## config.mk

```make
export PLATFORM = asap7
export DESIGN_NAME = stack_pointer_unit
export DESIGN_NICKNAME = d
export VERILOG_FILES = /design/src/rtl/stack_pointer_unit.sv
export SDC_FILE = /design/constraint.sdc
export NUM_CORES = 1
export LEC_CHECK = 0
export BUFFER_PORTS_ARGS = -buffer_cell BUFx2_ASAP7_75t_R
export CAP_MARGIN = 40
export CELL_PAD_IN_SITES_DETAIL_PLACEMENT = 0
export CELL_PAD_IN_SITES_GLOBAL_PLACEMENT = 1
export CORE_MARGIN = 0.5
export CORE_UTILIZATION = 40
export CORNER = TC
export DETAILED_ROUTE_END_ITERATION = 8
export PLACE_DENSITY = 0.82
export SLEW_MARGIN = 20
export SYNTH_ARGS = -nofsm -noshare
export SYNTH_HDL_FRONTEND = slang
export SYNTH_SLANG_ARGS = --single-unit
```

## constraint.sdc

```tcl
# times in ps, capacitances in fF
create_clock -name Clk -period 720 [get_ports Clk]
set_clock_uncertainty 15 [all_clocks]
set_input_delay 108 -clock Clk [delete_from_list [all_inputs] [get_ports Clk]]
set_output_delay 108 -clock Clk [all_outputs]
set_load 1 [all_outputs]
```

## src/rtl/stack_pointer_unit.sv

```systemverilog
// stack_pointer_unit
//   Registered stack pointer for a descending stack. It accepts push, pop and
//   load operations of 1 or 2 words through a valid/ready handshake. It
//   produces the registered base address of each access. Every operation is
//   checked against the stack bounds, and an operation that would break them
//   is dropped with a fault report.
//
// Ports
//   Clk            in   clock, rising edge
//   Rst            in   asynchronous reset, active low
//   Op_Valid       in   operation request
//   Op_Code        in   000 nop, 001 push1, 010 push2, 011 pop1, 100 pop2,
//                       101 load, 110/111 nop
//   Load_Value     in   new SP for load
//   Fault_Clr      in   clears sticky Fault / Fault_Code
//   Op_Ready       out  an op can be accepted this cycle
//   SP             out  current stack pointer
//   Mem_Addr       out  base address of the last accepted access
//   Mem_Addr_Valid out  one-cycle pulse, Mem_Addr holds a fresh access
//   Used_Words     out  SP_TOP - SP
//   Overflow       out  one-cycle pulse, push rejected
//   Underflow      out  one-cycle pulse, pop rejected
//   Fault          out  sticky fault flag
//   Fault_Code     out  01 overflow, 10 underflow, 11 bad load (first one held)
module stack_pointer_unit #(
  parameter int unsigned              ADDR_WIDTH    = 32,
  parameter logic [ADDR_WIDTH-1:0]    SP_TOP        = 1048575,
  parameter logic [ADDR_WIDTH-1:0]    STACK_BOTTOM  = 1044480,
  parameter bit                       HALT_ON_FAULT = 1'b1
) (
  input  logic                  Clk,
  input  logic                  Rst,
  input  logic                  Op_Valid,
  input  logic [2:0]            Op_Code,
  input  logic [ADDR_WIDTH-1:0] Load_Value,
  input  logic                  Fault_Clr,
  output logic                  Op_Ready,
  output logic [ADDR_WIDTH-1:0] SP,
  output logic [ADDR_WIDTH-1:0] Mem_Addr,
  output logic                  Mem_Addr_Valid,
  output logic [ADDR_WIDTH-1:0] Used_Words,
  output logic                  Overflow,
  output logic                  Underflow,
  output logic                  Fault,
  output logic [1:0]            Fault_Code
);

  localparam logic [2:0] OP_PUSH1 = 3'b001;
  localparam logic [2:0] OP_PUSH2 = 3'b010;
  localparam logic [2:0] OP_POP1  = 3'b011;
  localparam logic [2:0] OP_POP2  = 3'b100;
  localparam logic [2:0] OP_LOAD  = 3'b101;

  localparam logic [1:0] FC_NONE  = 2'b00;
  localparam logic [1:0] FC_OVF   = 2'b01;
  localparam logic [1:0] FC_UNF   = 2'b10;
  localparam logic [1:0] FC_LOAD  = 2'b11;

  // Bounds are compared one bit wider than the address so that nothing
  // can wrap. "x - k >= BOTTOM - 1" is rewritten as "x + 1 >= BOTTOM + k".
  // This keeps every operand non-negative, even when STACK_BOTTOM is 0.
  localparam logic [ADDR_WIDTH:0] TOP_X = {1'b0, SP_TOP};
  localparam logic [ADDR_WIDTH:0] BOT_X = {1'b0, STACK_BOTTOM};
  localparam logic [ADDR_WIDTH:0] X_ONE = (ADDR_WIDTH+1)'(1);
  localparam logic [ADDR_WIDTH:0] X_TWO = (ADDR_WIDTH+1)'(2);
  localparam logic [ADDR_WIDTH-1:0] A_ONE = ADDR_WIDTH'(1);
  localparam logic [ADDR_WIDTH-1:0] A_TWO = ADDR_WIDTH'(2);

  logic [ADDR_WIDTH-1:0] sp_q, sp_d;
  logic [ADDR_WIDTH-1:0] mem_addr_q, mem_addr_d;
  logic                  mem_addr_valid_q, mem_addr_valid_d;
  logic                  overflow_q, overflow_d;
  logic                  underflow_q, underflow_d;
  logic                  fault_q, fault_d;
  logic [1:0]            fault_code_q, fault_code_d;

  logic                  op_ready;
  logic                  accept;
  logic [ADDR_WIDTH:0]   sp_x;
  logic [ADDR_WIDTH:0]   lv_x;
  logic                  push1_ok, push2_ok, pop1_ok, pop2_ok, load_ok;
  logic                  new_fault;
  logic [1:0]            new_code;

  always_comb begin
    op_ready = ~(HALT_ON_FAULT & fault_q);
    accept   = Op_Valid & op_ready;

    sp_x     = {1'b0, sp_q};
    lv_x     = {1'b0, Load_Value};
    push1_ok = (sp_x + X_ONE) >= (BOT_X + X_ONE);
    push2_ok = (sp_x + X_ONE) >= (BOT_X + X_TWO);
    pop1_ok  = (sp_x + X_ONE) <= TOP_X;
    pop2_ok  = (sp_x + X_TWO) <= TOP_X;
    load_ok  = ((lv_x + X_ONE) >= BOT_X) && (lv_x <= TOP_X);

    sp_d             = sp_q;
    mem_addr_d       = mem_addr_q;
    mem_addr_valid_d = 1'b0;
    overflow_d       = 1'b0;
    underflow_d      = 1'b0;
    new_fault        = 1'b0;
    new_code         = FC_NONE;

    if (accept) begin
      case (Op_Code)
        OP_PUSH1: begin
          if (push1_ok) begin
            sp_d             = sp_q - A_ONE;
            mem_addr_d       = sp_q;
            mem_addr_valid_d = 1'b1;
          end else begin
            overflow_d = 1'b1;
            new_fault  = 1'b1;
            new_code   = FC_OVF;
          end
        end
        OP_PUSH2: begin
          // The base address is the lower word of the pair.
          if (push2_ok) begin
            sp_d             = sp_q - A_TWO;
            mem_addr_d       = sp_q - A_ONE;
            mem_addr_valid_d = 1'b1;
          end else begin
            overflow_d = 1'b1;
            new_fault  = 1'b1;
            new_code   = FC_OVF;
          end
        end
        OP_POP1: begin
          if (pop1_ok) begin
            sp_d             = sp_q + A_ONE;
            mem_addr_d       = sp_q + A_ONE;
            mem_addr_valid_d = 1'b1;
          end else begin
            underflow_d = 1'b1;
            new_fault   = 1'b1;
            new_code    = FC_UNF;
          end
        end
        OP_POP2: begin
          if (pop2_ok) begin
            sp_d             = sp_q + A_TWO;
            mem_addr_d       = sp_q + A_ONE;
            mem_addr_valid_d = 1'b1;
          end else begin
            underflow_d = 1'b1;
            new_fault   = 1'b1;
            new_code    = FC_UNF;
          end
        end
        OP_LOAD: begin
          // A bad load faults, but it does not pulse Overflow or Underflow.
          if (load_ok) begin
            sp_d = Load_Value;
          end else begin
            new_fault = 1'b1;
            new_code  = FC_LOAD;
          end
        end
        default: ;
      endcase
    end

    // The clear applies first. A fault in the same cycle then wins, and it
    // can overwrite the code because the clear has emptied it.
    fault_d      = fault_q & ~Fault_Clr;
    fault_code_d = Fault_Clr ? FC_NONE : fault_code_q;
    if (new_fault) begin
      fault_d = 1'b1;
      if (fault_code_d == FC_NONE) begin
        fault_code_d = new_code;
      end
    end
  end

  always_ff @(posedge Clk or negedge Rst) begin
    if (!Rst) begin
      sp_q             <= SP_TOP;
      mem_addr_q       <= '0;
      mem_addr_valid_q <= 1'b0;
      overflow_q       <= 1'b0;
      underflow_q      <= 1'b0;
      fault_q          <= 1'b0;
      fault_code_q     <= FC_NONE;
    end else begin
      sp_q             <= sp_d;
      mem_addr_q       <= mem_addr_d;
      mem_addr_valid_q <= mem_addr_valid_d;
      overflow_q       <= overflow_d;
      underflow_q      <= underflow_d;
      fault_q          <= fault_d;
      fault_code_q     <= fault_code_d;
    end
  end

  assign Op_Ready       = op_ready;
  assign SP             = sp_q;
  assign Mem_Addr       = mem_addr_q;
  assign Mem_Addr_Valid = mem_addr_valid_q;
  assign Used_Words     = SP_TOP - sp_q;
  assign Overflow       = overflow_q;
  assign Underflow      = underflow_q;
  assign Fault          = fault_q;
  assign Fault_Code     = fault_code_q;

endmodule

```

# Yosys cells after proc, flatten, opt, wreduce, memory -nomap -nowiden
# Index checks and enable logic that the tools add are counted.
[totals]
reg_bits = 70
latch_bits = 0
ramBits = 0
romBits = 0
output_inout_bits = 103
wordCells = 79
mem_count = 0
[op_classes]
addsub = 8
multipliers = 0
n_div = 0
magnitude_cmp = 6
n_eq_ne = 10
n_shift = 0
mux = 38
bitwise = 4
reduce_logical = 6
[ops]
columns = ["op", "count"]
rows = [
  ["two-way mux 32 bit", 8],
  ["one-hot mux 32 bit (5 select lines)", 1],
  ["one-hot mux 32 bit (4 select lines)", 1],
  ["greater-or-equal comparator 33 x 20 -> 1 bit, second input constant", 3],
  ["adder 32 x 1 -> 33 bit, second input constant", 2],
  ["less-or-equal comparator 33 x 20 -> 1 bit, second input constant", 2],
  ["adder 32 x 2 -> 33 bit, second input constant", 1],
  ["adder 32 x 1 -> 32 bit, second input constant", 1],
  ["adder 32 x 2 -> 32 bit, second input constant", 1],
  ["less-or-equal comparator 32 x 20 -> 1 bit, second input constant", 1],
  ["subtractor 20 x 32 -> 32 bit, first input constant", 1],
  ["subtractor 32 x 1 -> 32 bit, second input constant", 1],
  ["subtractor 32 x 2 -> 32 bit, second input constant", 1],
  ["two-way mux 1 bit", 16],
  ["two-way mux 2 bit", 7],
  ["!= test 2 bit, second input constant", 5],
  ["one-hot mux 2 bit (5 select lines)", 1],
  ["AND reduction 7 bit", 1],
  ["equality test 3 x 2 -> 1 bit, second input constant", 2],
  ["equality test 3 bit, second input constant", 2],
  ["AND reduction 6 bit", 1],
  ["one-hot mux 1 bit (5 select lines)", 1],
  ["nonzero test 5 bit", 1],
  ["one-hot mux 1 bit (2 select lines)", 2],
  ["other kinds (7)", 9],
]

# Longest topological paths before layout
# Gate-level depths: netlist of the first run.
[logic_depth]
word_depth = 8
ltp_mapped = 16
depth_no_buf = 13

# Least setup slack after synthesis of the first run
# Ideal clock, no wire load.
[synth_path]
path_kind = "input -> register"
from = "input Op_Code[1]"
to = "register sp_q[31], in the netlist SP[31]"
t_arrival_ps = 590.5
required_time_ps = 677.7
path_slack_ps = 87.2
stages = 16
path_buffers = 3
cell_sequence = "NOR2x1 -> AND2x2 -> INVx1 -> BUFx2 -> BUFx2 -> BUFx2 -> FAx1 -> OR4x1 -> AND3x1 -> AO221x1 -> OAI22x1 -> AOI21x1 -> OR5x1 -> NAND2x1 -> AOI21x1 -> OAI22x1"
[synth_between]
elab_chain_len = 3
[synth_rtl]
columns = ["item", "line_no", "source"]
rows = [
  ["start: declaration", "34", "input logic [2:0] Op_Code,"],
  ["equality test 3 bit (tied with other cells)", "106", "case (Op_Code)"],
  ["nonzero test 5 bit (no source line) / != test 2 bit (equally long branches)", "-", ""],
  ["AND reduction 7 bit (no source line)", "-", ""],
  ["end signal: assignment", "187", "sp_q <= sp_d;"],
  ["end: declaration", "69", "logic [ADDR_WIDTH-1:0] sp_q, sp_d;"],
]
# Parallel ways exist; a longest one is shown, timed or not.
# A chain may end at the register's enable or synchronous reset.

# Worst setup path in the final report of the first run
[layout_path]
from = "register sp_q[6], in the netlist SP[6]"
to = "register sp_q[7], in the netlist SP[7]"
[layout_between]
elab_chain_len = 4
[layout_rtl]
columns = ["item", "line_no", "source"]
rows = [
  ["adder 32 x 2 -> 33 bit / adder 32 x 1 -> 33 bit (equally long branches)", "-", ""],
  ["less-or-equal comparator 33 x 20 -> 1 bit (tied with other cells)", "94", "pop2_ok = (sp_x + X_TWO) <= TOP_X;"],
  ["!= test 2 bit (no source line)", "-", ""],
  ["AND reduction 7 bit (no source line)", "-", ""],
]
# Parallel ways exist; a longest one is shown, timed or not. The select of a mux whose other input is x is not followed.

==> results.toml, run 1 <==
[run_status]
status = "complete, no violations"

[timing]
min_period_over_period = 0.904
rsz0062_at_grt = "no"
timing_hold_violations_final = 0
slew_viol_final = 0
fin_crit_ps = 651
setup_violations = 0
fmax_mhz = 1540
tightest_slew_ps = 224
tns_ps = 0
maxSlewHeadroom = 0.301

[floorplan]
core_sq_um = 331
rows = 67
io_pins = 142
die_area_sq_um = 376
start_util = 0.409
dieHeight_um = 19.4
die_w_um = 19.4

[clocking]
insertion_delay_ps = 68
cts_root_buffer = "BUFx4"
clock_sinks = 70
clk_pin_slew_ps = 28
cts_setup_buffers = 0
cts_resized = 0
cts.htree.levels = 3
cts_tree = "built"
cts_buffers = 9
postCtsHoldBufs = 0
cts.path.max_buffers = 2

[setup_path]
crit_type = "flip-flop to flip-flop"
crit_end = "SP[7]"
r2r_start = "SP[6]"
crit_start = "SP[6]"
regToRegEndpoint = "SP[7]"
cpPeakStageDelay_ps = 76
cp_num_buf_inv = 2
cp_top_family = "simple AND/OR/NAND/NOR gates"
startpoint_type = "flip-flop"
cp-end-kind = "flip-flop"
r2r.worst_path.cells = 11
cp_slowest_cell = "OR5x1"
cp.depth = 11
cp.arrival_ps = 687
rrSetupSlack_ps = 69
crit_path_cell_trace = "BUFx3 > OR4x1 > NOR3x1 > AOI21x1 > OR5x1 > AO31x2 > OR5x1 > AND4x2 > NAND2x1 > BUFx3 > OA21x2"
worst-endpoint-required_ps = 756
cp_max_fo = 29

[place]
dpl.cell_count = 1401
dpl.hpwl_mm = 3.26
numPortBuffers = 141
gp_congestion = 0.623

[synthesis]
syn_avg_cell_area_sq_um = 0.121
yosysMostFrequentCell = "INVx1"
ys_seq_area_frac = 0.196
synthDistinctLibCells = 44
synth-warning-count = 1
synthFlopType = "DFFASRHQNx1"
async_flop_share = 1.00
synth_top_cell_by_area = "DFFASRHQNx1"
synth_cells = 1122
synth.area.top_cells = "DFFASRHQNx1, XNOR2x2, BUFx2, OA21x2, AO222x2"
ys_seq_elements = 70
mappedNetlistArea_sq_um = 135
synth_top_area_share = 0.196
synthTopCellsByCount = "INVx1, BUFx2, XNOR2x2"

[grt]
track_usage = 0.139
grt_start_max_net_pins = 71
grt_overflow = 0
grt_first_pass_wirelength_mm = 6.50
first_global_vias = 11000

[route]
wl_per_cell_um = 3.16
drt-m2-wl_mm = 1.50
wl_m4_um = 510
wl_mm = 4.48
drc = 0
drtIter0Drc = 450
vias = 12800
avgViaCountPerCell = 9.05
dr_wl_m3_mm = 2.30
antenna_left = 0
firstDrtPassIters = 6

[final_layout]
fin_cells = 1416
final_util = 0.452
n_antenna_cell = 0
synthToLayoutAreaGrowth_pct = 10.7
drive_above_1_share = 0.418
fin_nets = 1318

[pwr]
power.leakage_nw = 114
ir_drop_uv = 1730
p_per_area_nw_per_um2 = 7530

[min_path]
hold_class = "input pin to flip-flop"

[job]
cap_violations = 0
cells by family (layout without fill, tap and decap cells):
| logic type | after synthesis | in the layout | share of synthesized area |
|---|---|---|---|
| xor gates and xnor gates | 93 | 93 | 0.110 |
| buffers and inverters | 212 | 303 | 0.0966 |
| and+or+nand+nor | 405 | 405 | 0.283 |
| other | 1 | 70 | 0.000323 |
| DFF | 70 | 70 | 0.196 |
| AOI/OAI and AO/OA | 340 | 340 | 0.312 |
| adders and majority gates | 1 | 1 | 0.00151 |
how the worst min path moves through the flow:
stage,start,end,slack (ps),depth (start not counted)
after floorplan,Fault,Fault,52,1
after CTS,Fault_Clr,Fault,39,2
after global routing,Fault_Clr,Fault,36,2
after detailed placement,Fault,Fault,53,1
after global placement,Fault,Fault,53,1
final,Fault_Clr,Fault,40,2
registers in the layout (all words and copies together), names as in the netlist:
| register | count |
|---|---|
| Mem_Addr | 32 |
| SP | 32 |
| Fault_Code | 2 |
| Overflow | 1 |
| Underflow | 1 |
| Mem_Addr_Valid | 1 |
| Fault | 1 |
metrics by stage:
step / cell area [sq um] / power, mW / hold WS (ps) / worst slack [ps]
floorplan: 138 / 0.845 / 52.1 / 87.2
global placement: 148 / 1.03 / 53.2 / 92.3
detailed placement: 148 / 1.03 / 53.5 / 87.9
CTS: 150 / 1.12 / 38.7 / 86.5
global route: 150 / 1.16 / 36.1 / 61.1
finish: 150 / 1.13 / 40.3 / 69.1
area by class of cell:
type	instances	area, sq um
inverters	101	4.42
well taps	134	3.91
clock buffers	12	1.53
clock inverters	3	0.292
multi-input cells	839	95.7
fillers	1827	181
repair buffers	187	14.4
tie cells	70	3.06
flip-flops and latches	70	26.5
routing by layer:
metal | GRT usage | up-vias
M4 | 0.0256 | 163
M3 | 0.301 | 1208
M2 | 0.308 | 7061
M7 | 0 | -
M6 | 0 | 0
M5 | 0.0355 | 2
M1 | - | 4387
cell usage in the layout (no fill, tap or decap), drive strengths merged, types with 24 or more instances in the layout:
master | synthesis | layout
BUF | 111 | 199
INV | 101 | 104
XNOR2 | 88 | 88
DFFASRHQN | 70 | 70
TIEHI | 1 | 70
OA21 | 63 | 63
AO21 | 63 | 63
AND3 | 61 | 61
AND2 | 51 | 51
AND4 | 50 | 50
OR2 | 46 | 46
NAND2 | 42 | 42
OR3 | 40 | 40
NOR2 | 38 | 38
AO222 | 32 | 32
OR4 | 31 | 31
OAI21 | 29 | 29
OA211 | 29 | 29
AO32 | 24 | 24
power breakdown:
part | switching [mW] | internal (mW) | total, mW
Combinational | 0.437 | 0.385 | 0.823
Clock | 0.0496 | 0.0422 | 0.0918
Sequential | 0.0346 | 0.179 | 0.214
Total | 0.522 | 0.607 | 1.13
Power figures use the tool's default switching activity.
==> run 2, diff against run 1 <==
REMOVE_ABC_BUFFERS = 1   (was not set)
clock period = 620 ps   (was 720 ps; I/O delays follow)
==> results.toml, run 2 (synthesis results as in run 1) <==
[place]
dpl.hpwl_mm = 3.35
dpl.cell_count = 1416
numPortBuffers = 141
place_area_sq_um = 149
gp_congestion = 0.624
preCtsSetupSlack_ps = 61.2

[timing]
fin_crit_ps = 573
rsz0062_at_grt = "no"
fin_ws_ps = 47.4
tns_ps = 0
fmax_mhz = 1750
tightest_slew_ps = 221
maxSlewHeadroom = 0.309
slew_viol_final = 0
setup_violations = 0
min_period_over_period = 0.924
timing_hold_violations_final = 0

[final_layout]
fin_nets = 1333
n_antenna_cell = 0
synthToLayoutAreaGrowth_pct = 11.7
fillers = 1770
seq_area_sq_um = 26.5
layout_commonest_cell = "BUFx2"
fin_area_sq_um = 151
drive_above_1_share = 0.425
layout_common_cells = "BUFx2, INVx1, XNOR2x2, DFFASRHQNx1, TIEHIx1"
fin_cells = 1431
multi_input_area_sq_um = 95.7

[grt]
grt_overflow = 0
track_usage = 0.142
grt_start_max_net_pins = 47
grt_first_pass_wirelength_mm = 6.59
first_global_vias = 11200

[setup_path]
worst-endpoint-required_ps = 656
cp_max_fo = 19
crit_type = "flip-flop to flip-flop"
cp.arrival_ps = 609
startpoint_type = "flip-flop"
cp-end-kind = "flip-flop"

[route]
wl_mm = 4.58
antenna_left = 0
firstDrtPassIters = 4
wl_per_cell_um = 3.20
avgViaCountPerCell = 9.07
drtIter0Drc = 391
vias = 13000
drc = 0

[clocking]
clk_pin_slew_ps = 26
insertion_delay_ps = 67
postCtsHoldBufs = 0
cts_setup_buffers = 0
cts_root_buffer = "BUFx4"
clock_sinks = 70
cts_tree = "built"
cts.path.max_buffers = 2
cts_resized = 0
cts_buffers = 9
cts.htree.levels = 3

[floorplan]
die_area_sq_um = 376
core_sq_um = 331
io_pins = 142
dieHeight_um = 19.4
die_w_um = 19.4
rows = 67
start_util = 0.409

[pwr]
p_seq_frac = 0.189
p_int_uw = 706
p_comb_frac = 0.734
power_mw = 1.31
p_switching_uw = 601
p_per_area_nw_per_um2 = 8650
power.leakage_nw = 116
ir_drop_uv = 1890
switching_share = 0.460
clkPwrFrac = 0.077

[min_path]
hold_class = "input pin to flip-flop"

[job]
cap_violations = 0

[run_status]
status = "complete, no violations"
run 2: cell types whose count changed in the layout (fill, tap and decap cells not counted), sizes merged:
cell,previous run,this run
INV,104,103
BUF,199,215
run 2: path summary, 6_finish.rpt:
kind                           start     end  cells past startpoint  slack, ps
max                            SP[6]  SP[25]                     11         47
max in group asynchronous        Rst   SP[0]                      2        397
min reg2reg                    Fault   Fault                      1         54
max reg2reg                    SP[6]  SP[25]                     11         47
min                        Fault_Clr   Fault                      2         25
min in group asynchronous        Rst  SP[30]                      1         27
run 2: cell type report:
type                            instances  area share
Tap cell                              134      0.0259
Clock buffer                           13      0.0104
Timing Repair Buffer                  202       0.104
Sequential cell                        70       0.176
Tie cell                               70      0.0203
Inverter                              101      0.0292
Multi-Input combinational cell        839       0.633
Clock inverter                          2     0.00106
run 2: critical path: stages, from the launching register on:
cell         delay [ps]
DFFASRHQNx1          65
BUFx3                38
OR4x1                70
NOR3x1               62
XNOR2x2              51
OR4x1                41
OR4x1                40
OR2x2                28
AND4x2               31
NAND2x1              19
BUFx3                46
OA21x2               34
run 2: power by group through the flow:
stage	combinational, mW	clock (mW)	sequential [mW]
3_5_place_dp	0.946	0	0.251
6_report	0.959	0.101	0.247
4_1_cts	0.949	0.102	0.247
3_3_place_gp	0.943	0	0.250
5_1_grt	0.989	0.106	0.250
2_1_floorplan	0.595	0	0.336
run 2: layer usage:
metal	track usage	vias to the layer above	routed length (um)
M1	-	4418	-
M2	0.307	7081	1470
M3	0.296	1299	2280
M4	0.0438	180	627
M5	0.0414	2	203
M6	0	0	1
M7	0	-	0
run 2: stage by stage:
step	utilization	hold slack, ps
final	0.456	24.8
after global placement	0.451	54.2
after global routing	0.456	21.8
after detailed placement	0.451	55.0
after floorplan	-	51.3
after CTS	0.456	23.8
==> run 3, diff against run 2 <==
CTS_BUF_LIST = BUFx16f_ASAP7_75t_R   (was not set)
==> results.toml, run 3 (synthesis results as in run 1) <==
[floorplan]
core_sq_um = 331
start_util = 0.409
rows = 67
die_w_um = 19.4
io_pins = 142
dieHeight_um = 19.4
die_area_sq_um = 376

[route]
drc = 0
drtIter0Drc = 452
firstDrtPassIters = 4
vias = 13000
avgViaCountPerCell = 9.08
wl_mm = 4.59
wl_per_cell_um = 3.21
antenna_left = 0

[timing]
setup_violations = 0
timing_hold_violations_final = 0
fin_ws_ps = 49.5
worst_hold_slack_ps = 47.4
slew_viol_final = 0
maxSlewHeadroom = 0.343
fin_crit_ps = 570
fmax_mhz = 1750
min_period_over_period = 0.920
rsz0062_at_grt = "no"
tightest_slew_ps = 210

[final_layout]
fin_cells = 1431
synthToLayoutAreaGrowth_pct = 12.8
fillers = 1766
layout_common_cells = "BUFx2, INVx1, XNOR2x2, DFFASRHQNx1, TIEHIx1"
layout_commonest_cell = "BUFx2"
n_antenna_cell = 0
drive_above_1_share = 0.424
final_util = 0.461
fin_nets = 1333

[setup_path]
cp_num_buf_inv = 2
cp-end-kind = "flip-flop"
crit_path_cell_trace = "BUFx3 > OR4x1 > NOR3x1 > XNOR2x2 > OR4x1 > OR4x1 > OR2x2 > AND4x2 > NAND2x1 > BUFx3 > OA21x2"
worst-endpoint-required_ps = 635
startpoint_type = "flip-flop"
cp_max_fo = 20
cp_top_family = "simple AND/OR/NAND/NOR gates"
cp.arrival_ps = 586
cpPeakStageDelay_ps = 68
cpMostUsedCell = "OR4x1"
crit_type = "flip-flop to flip-flop"
cp_slowest_cell = "OR4x1"

[min_path]
hold_class = "input pin to flip-flop"

[clocking]
cts_resized = 0
cts.path.max_buffers = 2
cts_buffers = 9
clock_sinks = 70
cts_tree = "built"
cts_root_buffer = "BUFx16f"
clk_pin_slew_ps = 12
postCtsHoldBufs = 0
cts_setup_buffers = 0
cts.htree.levels = 3
insertion_delay_ps = 51

[pwr]
power_mw = 1.38
power.leakage_nw = 119
clkPwrFrac = 0.122
switching_share = 0.446
p_int_uw = 762
p_switching_uw = 614
p_seq_frac = 0.181
p_comb_frac = 0.697
ir_drop_uv = 2750
p_per_area_nw_per_um2 = 9010

[place]
dpl.hpwl_mm = 3.35
numPortBuffers = 141
dpl.cell_count = 1416
gp_congestion = 0.624
preCtsSetupSlack_ps = 61.2

[grt]
first_global_vias = 11200
grt_first_pass_wirelength_mm = 6.61
grt_overflow = 0
grt_start_max_net_pins = 47
track_usage = 0.142

[run_status]
status = "complete, no violations"

[job]
cap_violations = 0
-- run 3: metrics by stage --
stage	TNS, ps	instance area, sq um
floorplan	-10126	130
global placement	0	149
detailed placement	0	149
CTS	0	153
global route	0	153
finish	0	153
-- run 3: power by group through the flow --
stage	clock, mW	sequential (mW)	combinational (mW)
5_1_grt	0.172	0.252	0.990
2_1_floorplan	0	0.336	0.595
3_5_place_dp	0	0.251	0.946
3_3_place_gp	0	0.250	0.943
6_report	0.168	0.249	0.959
4_1_cts	0.168	0.249	0.949
-- run 3: layout make-up --
cell class | count | area, sq um | area share
clock buffers | 9 | 2.89 | 0.0189
clock inverters | 6 | 0.379 | 0.00248
inverters | 101 | 4.42 | 0.0289
multi-input cells | 839 | 95.7 | 0.627
flip-flops and latches | 70 | 26.5 | 0.174
well taps | 134 | 3.91 | 0.0256
tie cells | 70 | 3.06 | 0.0201
repair buffers | 202 | 15.8 | 0.103
-- run 3: path summary, 6_finish.rpt --
path	startpoint	endpoint	slack, ps	depth (start not counted)
max	SP[4]	SP[25]	50	11
min	Fault_Clr	Fault	47	2
max reg2reg	SP[4]	SP[25]	50	11
min reg2reg	Fault	Fault	54	1
max in group asynchronous	Rst	SP[2]	376	2
min in group asynchronous	Rst	SP[30]	49	1
-- run 3: metal layers --
metal  track usage  up-vias  wire length [um]
M7               0        -                 0
M6               0        0                 0
M4          0.0430      190               608
M2           0.307     7109              1480
M1               -     4418                 -
M5          0.0451        0               211
M3           0.297     1271              2290
